$ cat src/rtl/mem_port_arbiter.sv
// Shares one single-ported 64-bit memory between instruction fetch (IF) and load/store (DM).
// Define MEM_ARB_RR_EN for round-robin arbitration; the default is fixed priority, DM over IF.
module mem_port_arbiter #(
   parameter int unsigned RD_LAT = 1,
   parameter int unsigned ADDR_W = 64
) (
   input  logic              clock,
   input  logic              reset,
   input  logic              if_req_valid,
   input  logic [ADDR_W-1:0] if_req_addr,
   output logic              if_req_ready,
   output logic              if_resp_valid,
   output logic [31:0]       if_resp_data,
   input  logic              dm_req_valid,
   input  logic              dm_req_wr,
   input  logic [ADDR_W-1:0] dm_req_addr,
   input  logic [63:0]       dm_req_wdata,
   input  logic [7:0]        dm_req_mask,
   output logic              dm_req_ready,
   output logic              dm_resp_valid,
   output logic [63:0]       dm_resp_data,
   output logic              ram_en,
   output logic              ram_wr,
   output logic [ADDR_W-1:0] ram_addr,
   output logic [63:0]       ram_wdata,
   output logic [7:0]        ram_mask,
   input  logic [63:0]       ram_rdata,
   output logic              busy
);

   typedef enum logic [1:0] {StIdle, StWait, StResp} state_e;
   typedef enum logic {OwnDm, OwnIf} owner_e;

   state_e     state_q;
   owner_e     owner_q;
   logic [2:0] lat_cnt_q;
   logic       addr2_q;
   logic       wr_q;
   logic       can_grant;
   logic       grant_if;
   logic       grant_dm;
   logic       in_resp;
   logic       unused_addr_bits;
`ifdef MEM_ARB_RR_EN
   logic       last_dm_q;
`endif

   // Byte offset within a word is the requester's concern.
   assign unused_addr_bits = ^{if_req_addr[1:0], dm_req_addr[1:0]};

   // No grant while reset is held, so nothing is accepted and then dropped.
   assign can_grant = (state_q == StIdle) && !reset;

   always_comb begin
      grant_dm = 1'b0;
      grant_if = 1'b0;
      if (can_grant) begin
`ifdef MEM_ARB_RR_EN
         if (dm_req_valid && if_req_valid) begin
            grant_dm = !last_dm_q;
            grant_if = last_dm_q;
         end else begin
            grant_dm = dm_req_valid;
            grant_if = if_req_valid;
         end
`else
         grant_dm = dm_req_valid;
         grant_if = if_req_valid && !dm_req_valid;
`endif
      end
   end

   assign if_req_ready = grant_if;
   assign dm_req_ready = grant_dm;
   assign ram_en       = grant_if | grant_dm;
   assign ram_wr       = grant_dm & dm_req_wr;
   assign ram_addr     = grant_dm ? {dm_req_addr[ADDR_W-1:3], 3'b000} :
                         grant_if ? {if_req_addr[ADDR_W-1:3], 3'b000} : '0;
   assign ram_wdata    = ram_wr ? dm_req_wdata : '0;
   assign ram_mask     = ram_wr ? dm_req_mask : '0;
   assign busy         = (state_q != StIdle);

   assign in_resp       = (state_q == StResp) && !reset;
   assign if_resp_valid = in_resp && (owner_q == OwnIf);
   assign dm_resp_valid = in_resp && (owner_q == OwnDm);
   assign if_resp_data  = !if_resp_valid ? '0 :
                          addr2_q ? ram_rdata[63:32] : ram_rdata[31:0];
   assign dm_resp_data  = (dm_resp_valid && !wr_q) ? ram_rdata : '0;

   always_ff @(posedge clock) begin
      if (reset) begin
         state_q   <= StIdle;
         lat_cnt_q <= '0;
         owner_q   <= OwnDm;
         addr2_q   <= 1'b0;
         wr_q      <= 1'b0;
`ifdef MEM_ARB_RR_EN
         last_dm_q <= 1'b0;
`endif
      end else begin
         case (state_q)
            StIdle: begin
               if (ram_en) begin
                  owner_q <= grant_dm ? OwnDm : OwnIf;
                  addr2_q <= grant_dm ? dm_req_addr[2] : if_req_addr[2];
                  wr_q    <= ram_wr;
`ifdef MEM_ARB_RR_EN
                  last_dm_q <= grant_dm;
`endif
                  if (ram_wr || RD_LAT == 1) begin
                     state_q <= StResp;
                  end else begin
                     state_q   <= StWait;
                     lat_cnt_q <= 3'(RD_LAT - 1);
                  end
               end
            end
            StWait: begin
               // Leaving on the count's last step puts RESP exactly RD_LAT cycles after grant.
               lat_cnt_q <= lat_cnt_q - 3'd1;
               if (lat_cnt_q == 3'd1) begin
                  state_q <= StResp;
               end
            end
            StResp: state_q <= StIdle;
            default: state_q <= StIdle;
         endcase
      end
   end

endmodule
$ cat config.mk
export PLATFORM = ihp-sg13g2
export DESIGN_NAME = mem_port_arbiter
export DESIGN_NICKNAME = d
export VERILOG_FILES = /design/src/rtl/mem_port_arbiter.sv
export SDC_FILE = /design/constraint.sdc
export NUM_CORES = 1
export LEC_CHECK = 0
export ABC_AREA = 1
export BUFFER_PORTS_ARGS = -buffer_cell sg13g2_buf_1
export CAP_MARGIN = 20
export CORE_AREA = 20 20 155 158
export DETAILED_ROUTE_END_ITERATION = 12
export DIE_AREA = 0 0 175 178
export GPL_ROUTABILITY_DRIVEN = 0
export HOLD_SLACK_MARGIN = 0.06
export PLACE_DENSITY = 0.75
export SYNTH_ARGS = -nofsm -noshare
export SYNTH_HDL_FRONTEND = slang
export SYNTH_SLANG_ARGS = --single-unit
$ cat constraint.sdc
create_clock -name clock -period 0.8 [get_ports clock]
set_input_delay 0.08 -clock clock [delete_from_list [all_inputs] [get_ports clock]]
set_output_delay 0.08 -clock clock [all_outputs]
set_load 0.02 [all_outputs]
==> results of run 1 <==
==> synthesized netlist by cell type (all sizes together) <==
library cell | n | share of area
buf | 42 | 0.16
o21ai | 62 | 0.12
nor3 | 2 | 0.0037
a21oi | 34 | 0.063
nor2b | 105 | 0.24
nor2 | 99 | 0.15
nand2 | 70 | 0.10
tiehi | 1 | 0.0015
dfrbpq | 4 | 0.040
nand2b | 2 | 0.0037
inv | 102 | 0.12
tielo | 1 | 0.0015
==> report_power, final <==
part / switching, uW / internal, uW / total (uW)
combinational: 1090 / 1280 / 2370
clock: 56.3 / 150 / 207
sequential: 7.02 / 289 / 296
==> placed cells by master, fill, tap and decap left out, drive strengths merged <==
cell type	Yosys	routed
buf	42	618
nor2b	105	105
inv	102	102
nor2	99	99
nand2	70	70
o21ai	62	62
a21oi	34	34
tiehi	1	4
dfrbpq	4	4
tielo	1	3
nor3	2	2
nand2b	2	2
==> metal layers <==
layer,GRT usage,vias to the layer above,share of wire
Metal2,0.3021,2515,0.49
Metal1,-,2696,-
Metal4,0.007527,4,0.067
Metal3,0.1991,313,0.44
Metal5,0,-,0.0019
==> per-stage QoR <==
step	total power (uW)	instances	instance area [um^2]	util
global placement	1904	1081	9181	0.5163
finish	2872	1105	12770	0.7182
global route	3008	1105	12770	0.7182
detailed placement	1931	1083	9195	0.5171
CTS	2432	1102	10690	0.6014
floorplan	1311	529	5485	-
==> what timing repair did <==
| action | CTS | global route |
|---|---|---|
| endpoints found under the setup margin | 237 | 238 |
| pin swaps | 5 | 14 |
| cloned | 0 | 0 |
| resized for setup | 283 | 232 |
| setup buffers | 16 | 14 |
==> worst paths after layout <==
| path | end | slack, ns | cells after the start |
|---|---|---|---|
| max reg2reg | wr_q | -0.11 | 8 |
| min | wr_q | 0.17 | 3 |
| max | ram_addr[62] | -0.40 | 8 |
| min reg2reg | wr_q | 0.38 | 3 |
==> worst reg2reg max path, stage by stage, from the launching register on <==
cell      delay [ns]
dfrbpq_2        0.19
nor2_2          0.10
nand2_2         0.07
buf_8           0.09
inv_8           0.02
nand2_2         0.08
buf_1           0.10
buf_8           0.09
a21oi_2         0.05
==> flip-flops by register name, indices dropped and copies added (netlist names) <==
name / cells
state_q: 1
wr_q: 1
owner_q: 1
addr2_q: 1
==> cell families (layout without fill, tap and decap cells) <==
group	Yosys count	in the layout	share of synthesized area
AO/OA/AOI/OAI	96	96	0.1783
other	2	7	0.002972
AND/OR/NAND/NOR	278	278	0.4989
buffers and inverters	144	720	0.2797
flip-flops	4	4	0.04012
==> final cells by class <==
type	instances	area, um^2	share of cell area
timing repair buffer	614	7965	0.6238
multi-input combinational	374	3915	0.3066
inverter	102	587.9	0.04604
sequential	4	199.6	0.01563
tie	7	50.80	0.003978
clock buffer	4	50.80	0.003978
==> results by group, run 1 <==
Outcome
  • Status: complete, but fails checks
  • Failing checks: setup timing

STA
  • Sum Neg Setup Slack: -74.56 ns
  • Final setup viols: 236
  • Rel. slew slack: 0.9432
  • Unrepaired setup endpoints after global routing: true
  • Min setup slack post-route: -0.4027 ns
  • Tcrit/Tclk final: 1.503
  • Clock Skew: 0.002846 ns
  • Min Tclk post-route: 1.203 ns
  • Hold WS: 0.1658 ns
  • Final Hold Viols: 0
  • Max-fanout violation count: 0
  • Fin. max-slew vios: 0
  • Fmax: 831.5 MHz
  • Worst-margin pin slew: 0.1425 ns

Detailed routing
  • Routed length on Metal4: 2.349 mm
  • Vias/cell: 5.003
  • Starting DRT DRC Count: 310
  • Routed wire per std cell: 31.56 um
  • Final wirelength: 34.88 mm
  • Drt first pass iters: 4
  • Post-route antenna net violation count: 0
  • Metal2 Wirelength: 17.09 mm
  • DRC viols: 0
  • Via count: 5,528
  • Metal3 WL post-DR: 15.38 mm

Clock tree
  • Latest clock arrival within the worst-skew pair: 0.16 ns
  • H-tree depth: 1
  • CTS Buf Count: 3
  • TritonCTS clock tree: built
  • Root buffer cell: buf_4
  • CTS clk-pin slew, worst paths: 0.03 ns
  • Clock Path Buffers: 2
  • TritonCTS Sinks: 4
  • # hold bufs at CTS: 0

Worst setup path
  • WP data required: 0.72 ns
  • Crit path DAT: 1.12 ns
  • Worst R2R Start: state_q[1]
  • CP max stage delay: 0.19 ns
  • Worst path bufs/invs: 3
  • CP endpoint kind: output pin
  • CP Class: reg2out
  • Crit path cell chain: nor2_2 -> nand2_2 -> nor2_2 -> buf_8 -> buf_8 -> nand2_2 -> o21ai_1 -> buf_2
  • CP max FO: 7
  • Start point of the critical path: state_q[1]
  • Crit path launch type: flop
  • Slowest CP cell: dfrbpq_2
  • Worst path top cell family by delay: buffers and inverters

Floorplan
  • Full die area: 31,150 um^2
  • Die H: 178 um
  • Overall die width: 175 um
  • Ports: 508
  • Tap Cells: 0
  • Core area: 17,780 um^2
  • Number of core rows: 35
  • Starting Density: 0.2747

Global routing
  • First-pass GRT wire length: 41.90 mm
  • Vias in the first global route: 5,111
  • Overall Global Routing Usage: 0.1237
  • GRT Residual Overflow: 0
  • Antenna violations before repair: 0
  • Largest net degree at the start of global routing: 9

Finish
  • # diodes: 0
  • Share of cells above drive strength 1: 0.5023
  • Syn-to-layout area delta: 161.4%
  • # fillers: 752
  • NumNets Final: 1,375

Worst hold path
  • Hold Crit Start: reset
  • Worst Hold Class: in2reg

Power and ir drop
  • Pwr dens: 224.9 nW/um^2
  • Pleak: 0.5120 uW
  • Maximum vdd drop: 0.002935 V

Yosys
  • Post-synthesis cell type count: 21
  • Mapped Area: 4884 um^2
  • YS warnings: 1
  • Syn Area/Cell: 9.321 um^2
  • Yosys reg bits: 4
  • Synth Instances: 524
  • Register area share after synthesis: 0.04012

Placed design
  • Hpwl dp: 26.15 mm
  • PortBufs: 500
  • Dpl ws: -0.3536 ns

Job
  • MaxCap Viol Count: 0
No activity file was read; power rests on OpenSTA's default activity.
==> inputs of run 2 (changes only) <==
SKIP_CTS_REPAIR_TIMING = 1   (was unset)
==> results by group, run 2 (same netlist as run 1, synthesis figures left out) <==
Detailed routing
  • Final wirelength: 34.16 mm (-2.1%)
  • Metal2 Wirelength: 16.80 mm (-1.7%)
  • Via count: 5,503 (-0.45%)
  • Drt first pass iters: 4 (unchanged)
  • Vias/cell: 5.003 (about the same)
  • Routed wire per std cell: 31.06 um (-1.6%)
  • Routed length on Metal4: 2.104 mm (-10%)
  • Starting DRT DRC Count: 329 (+6.1%)
  • Metal3 WL post-DR: 15.21 mm (-1.1%)
  • Post-route antenna net violation count: 0 (unchanged)
  • DRC viols: 0 (unchanged)

STA
  • Clock Skew: 0.002875 ns (+0.00002881 ns)
  • Min Tclk post-route: 1.212 ns (+0.009788 ns)
  • Fmax: 824.7 MHz (-0.81%)
  • Final setup viols: 236 (unchanged)
  • Max-fanout violation count: 0 (unchanged)
  • Rel. slew slack: 0.9422 (-0.0009530)
  • Final Hold Viols: 0 (unchanged)
  • Fin. max-slew vios: 0 (unchanged)
  • Tcrit/Tclk final: 1.516 (+0.01223)
  • Unrepaired setup endpoints after global routing: true
  • Sum Neg Setup Slack: -74.02 ns (+0.5427 ns)
  • Worst-margin pin slew: 0.1449 ns (+0.002392 ns)
  • Min setup slack post-route: -0.4125 ns (-0.009788 ns)

Floorplan
  • Ports: 508 (unchanged)
  • Die H: 178 um (unchanged)
  • Starting Density: 0.2747 (unchanged)
  • Number of core rows: 35 (unchanged)
  • Tap Cells: 0 (unchanged)
  • Full die area: 31,150 um^2 (unchanged)
  • Overall die width: 175 um (unchanged)
  • Core area: 17,780 um^2 (unchanged)

Global routing
  • Overall Global Routing Usage: 0.1121 (-0.01169)
  • Vias in the first global route: 4,865 (-4.8%)
  • First-pass GRT wire length: 38.13 mm (-9.0%)
  • GRT Residual Overflow: 0 (unchanged)
  • Largest net degree at the start of global routing: 9 (unchanged)
  • Antenna violations before repair: 0 (unchanged)

Placed design
  • Dpl cells: 1,083 (unchanged)
  • PortBufs: 500 (unchanged)
  • Hpwl dp: 26.15 mm (unchanged)

Worst hold path
  • WHS Endpoint: wr_q
  • Hold path cells: 3 (unchanged)
  • Hold Crit Start: reset
  • Worst Hold Class: in2reg

Worst setup path
  • CP endpoint kind: output pin
  • CP Class: reg2out
  • WP data required: 0.72 ns (about the same)
  • Crit path launch type: flop
  • RR Endpoint: addr2_q
  • CP max FO: 8 (+1)
  • Worst R2R Start: state_q[1]
  • Crit path DAT: 1.13 ns (about the same)
  • R2R Setup Slk: -0.14 ns (-0.03 ns)
  • Worst-case reg-to-reg path depth: 8 (unchanged)

Power and ir drop
  • Overall Power: 2720 uW (-5.3%)
  • Pwr dens: 224.0 nW/um^2 (-0.42%)
  • Maximum vdd drop: 0.002785 V (-5.1%)
  • Pleak: 0.5207 uW (+1.7%)

Clock tree
  • CTS Buf Count: 3 (unchanged)
  • CTS clk-pin slew, worst paths: 0.03 ns (about the same)
  • H-tree depth: 1 (unchanged)
  • TritonCTS Sinks: 4 (unchanged)
  • Clock Path Buffers: 2 (unchanged)
  • TritonCTS clock tree: built
  • Latest clock arrival within the worst-skew pair: 0.16 ns (about the same)
  • Root buffer cell: buf_4

Finish
  • Multi-input gate area: 3861 um^2 (-1.4%)
  • Share of cells above drive strength 1: 0.4818 (-0.02044)
  • Fin util: 0.6829 (-0.03531)
  • FF+latch area: 199.6 um^2 (unchanged)
  • Most frequent cells in the layout: 299 x buf_1, 170 x buf_2, 106 x buf_8, 102 x nor2b_2, 98 x inv_1
  • # diodes: 0 (unchanged)
  • Commonest non-fill, non-tap cell in the layout: buf_1
  • Non-filler cells, final: 1,100 (-0.45%)
  • # fillers: 834 (+11%)
  • Syn-to-layout area delta: 148.6%
  • NumNets Final: 1,370 (-0.36%)

Job
  • MaxCap Viol Count: 0 (unchanged)

Outcome
  • Status: complete, but fails checks
  • Failing checks: setup timing
## run 2: metal layers
layer,share of wire,track usage,up-vias
Metal1,-,-,2690
Metal2,0.49,0.2614,2523
Metal3,0.45,0.1926,286
Metal4,0.062,0.002656,4
Metal5,0.0015,0,-
## run 2: layout make-up
cell class / count / area share
tie: 7 / 0.004184
sequential: 4 / 0.01644
inverter: 102 / 0.04842
multi-input combinational: 374 / 0.3180
timing repair buffer: 609 / 0.6088
clock buffer: 4 / 0.004184
## run 2: how the worst max path moves through the flow
stage / startpoint / end / slack, ns / depth (start not counted)
after global placement: reset / dm_resp_data[40] / -0.23 / 8
after CTS: state_q[1] / dm_resp_data[44] / -0.52 / 8
after detailed placement: reset / dm_resp_data[44] / -0.35 / 9
final: state_q[1] / ram_addr[19] / -0.41 / 8
after floorplan: state_q[1] / dm_resp_data[10] / -0.13 / 6
after global routing: state_q[1] / ram_addr[30] / -0.49 / 8
## run 2: critical path: stages (launching register included)
cell and delay [ns]:
dfrbpq_2 0.19, nor2_2 0.10, nand2_2 0.08, nor2_2 0.14, buf_8 0.13, buf_16 0.08, nand2_2 0.04, o21ai_1 0.07
buf_2 0.15
## run 2: power by group
| group | total (uW) | switching [uW] | internal (uW) |
|---|---|---|---|
| logic | 2220 | 1050 | 1170 |
| clock network | 207 | 56.2 | 150 |
| registers | 296 | 7.03 | 289 |
| total | 2720 | 1110 | 1610 |
## run 2: metrics by stage
step	instance area, um^2	setup WS, ns	hold slack (ns)
after floorplan	5485	-0.1259	0.1299
after global placement	9181	-0.2283	0.3353
after detailed placement	9195	-0.3536	0.3328
after CTS	9246	-0.5212	0.1682
after global routing	12140	-0.4935	0.1927
final	12140	-0.4125	0.1659
==> inputs of run 3 (changes only) <==
CORE_AREA = unset   (was 20 20 155 158)
CORE_MARGIN = 24   (was unset)
CORE_UTILIZATION = 29   (was unset)
DIE_AREA = unset   (was 0 0 175 178)
PLACE_DENSITY = 0.8   (was 0.75)
SETUP_SLACK_MARGIN = 0.2   (was unset)
==> results by group, run 3 (same netlist as run 1, synthesis figures left out) <==
Placed design
  • PortBufs: 500 (unchanged)
  • Dpl ws: -0.3975 ns (-0.04382 ns)
  • Hpwl dp: 29.53 mm (+13%)
  • Placed Area: 9232 um^2 (+0.39%)

Power and ir drop
  • Pleak: 0.4566 uW (-12%)
  • Maximum vdd drop: 0.006906 V (+150%)
  • Pwr dens: 225.9 nW/um^2 (+0.85%)

Global routing
  • GRT Residual Overflow: 0 (unchanged)
  • Overall Global Routing Usage: 0.1250 (+0.01293)
  • First-pass GRT wire length: 41.78 mm (+9.6%)
  • Antenna violations before repair: 0 (unchanged)
  • Vias in the first global route: 4,876 (+0.23%)
  • Largest net degree at the start of global routing: 9 (unchanged)

Detailed routing
  • Via count: 5,659 (+2.8%)
  • DRC viols: 0 (unchanged)
  • Vias/cell: 5.187 (+3.7%)
  • Metal3 WL post-DR: 16.50 mm (+8.4%)
  • Metal2 Wirelength: 17.76 mm (+5.7%)
  • Routed length on Metal4: 2.507 mm (+19%)
  • Drt first pass iters: 5 (+1)
  • Routed wire per std cell: 33.86 um (+9.0%)
  • Starting DRT DRC Count: 422 (+28%)
  • Final wirelength: 36.94 mm (+8.1%)
  • Post-route antenna net violation count: 0 (unchanged)

STA
  • Min Tclk post-route: 1.214 ns (+0.001667 ns)
  • Final setup viols: 237 (+0.42%)
  • Worst-margin pin slew: 0.1255 ns (-0.01944 ns)
  • Fmax: 823.6 MHz (-0.14%)
  • Tcrit/Tclk final: 1.518 (+0.002084)
  • Hold WS: 0.2147 ns (+0.04880 ns)
  • Fin. max-slew vios: 0 (unchanged)
  • Clock Skew: 0.002309 ns (-0.0005664 ns)
  • Min setup slack post-route: -0.4142 ns (-0.001667 ns)
  • Max-fanout violation count: 0 (unchanged)
  • Sum Neg Setup Slack: -79.18 ns (-5.162 ns)
  • Unrepaired setup endpoints after global routing: true
  • Final Hold Viols: 0 (unchanged)
  • Rel. slew slack: 0.9500 (+0.007753)

Finish
  • Multi-input gate area: 3899 um^2 (+0.99%)
  • Share of cells above drive strength 1: 0.4977 (+0.01589)
  • FF+latch area: 197.8 um^2 (-0.91%)
  • Most frequent cells in the layout: 288 x buf_1, 205 x buf_2, 100 x nor2b_2, 97 x inv_1, 77 x buf_8
  • Design Area, Final: 11,340 um^2 (-6.6%)
  • NumNets Final: 1,361 (-0.66%)
  • # diodes: 0 (unchanged)
  • Commonest non-fill, non-tap cell in the layout: buf_1
  • Syn-to-layout area delta: 132.2%
  • # fillers: 714 (-14%)

Worst setup path
  • WP data required: 0.72 ns (about the same)
  • Worst-case reg-to-reg path depth: 8 (unchanged)
  • Crit path cell chain: nor2_2 -> nand2_2 -> nor2_2 -> buf_2 -> buf_8 -> buf_16 -> nand2_1 -> o21ai_1 -> buf_2
  • Slowest CP cell: dfrbpq_2
  • CP endpoint kind: output pin
  • R2R Setup Slk: -0.17 ns (-0.03 ns)
  • Worst path bufs/invs: 4 (+1)
  • Crit path launch type: flop
  • CP max FO: 7 (-1)
  • Worst R2R Start: state_q[1]
  • Worst path top cell family by delay: buffers and inverters
  • Start point of the critical path: state_q[1]
  • CP max stage delay: 0.18 ns (about the same)
  • RR Endpoint: addr2_q
  • Critical path depth: 9 (+1)
  • Crit path DAT: 1.13 ns (about the same)
  • CP Class: reg2out

Floorplan
  • Starting Density: 0.3021 (+0.02744)
  • Number of core rows: 33 (-5.7%)
  • Core area: 16,170 um^2 (-9.1%)
  • Overall die width: 177.8 um (+1.6%)
  • Full die area: 31,610 um^2 (+1.5%)
  • Die H: 177.8 um (-0.12%)
  • Tap Cells: 0 (unchanged)
  • Ports: 508 (unchanged)

Clock tree
  • H-tree depth: 1 (unchanged)
  • CTS Buf Count: 3 (unchanged)
  • TritonCTS Sinks: 4 (unchanged)
  • Root buffer cell: buf_4
  • Latest clock arrival within the worst-skew pair: 0.16 ns (about the same)
  • CTS clk-pin slew, worst paths: 0.03 ns (about the same)
  • TritonCTS clock tree: built
  • Clock Path Buffers: 2 (unchanged)

Outcome
  • Failing checks: setup timing
  • Status: complete, but fails checks

Worst hold path
  • Worst Hold Class: in2reg
  • Hold path cells: 3 (unchanged)
  • Hold Crit Start: reset
  • WHS Endpoint: wr_q

Job
  • MaxCap Viol Count: 0 (unchanged)
## run 3: cell count changes in the layout (fill, tap and decap cells not counted), moves of 2 or more
cell,delta
nor2b_2,-2
nand2_2,+14
buf_1,-11
buf_16,-11
buf_8,-29
nor2b_1,+2
buf_4,+7
buf_2,+35
nand2_1,-14
## run 3: worst max path at each step
stage                                   to  slack, ns
after global routing          ram_addr[50]      -0.49
after detailed placement      ram_addr[48]      -0.40
final                         ram_addr[46]      -0.41
after global placement        ram_addr[51]      -0.21
after CTS                     ram_addr[48]      -0.58
after floorplan           dm_resp_data[10]      -0.13
## run 3: power by group
part | switching [uW] | internal (uW) | total, uW
Combinational | 1040 | 1020 | 2060
Clock | 58.1 | 150 | 208
Sequential | 5.68 | 287 | 293
## run 3: routing by layer
layer,vias to the layer above,part of all wire,global-route usage
Metal1,2672,-,-
Metal2,2624,0.48,0.2897
Metal3,349,0.45,0.2162
Metal4,14,0.068,0.001149
Metal5,-,0.0047,0
## run 3: final cells by class
cell class / instances / share of cell area
repair buffers: 600 / 0.5774
multi-input cells: 374 / 0.3438
inverters: 102 / 0.05232
flip-flops and latches: 4 / 0.01744
tie cells: 7 / 0.004480
clock buffers: 4 / 0.004480
## run 3: per-stage QoR
stage | total power (uW) | instances | util
finish | 2562 | 1091 | 0.7015
global route | 2695 | 1091 | 0.7015
CTS | 2172 | 1084 | 0.5742
floorplan | 1312 | 529 | -
global placement | 1923 | 1077 | 0.5697
detailed placement | 1957 | 1080 | 0.5710
## run 3: tightest hold or removal path: cells and delay by family
kind            cells  cell delay, ns
compound gates      1            0.04
buf+inv             2            0.21
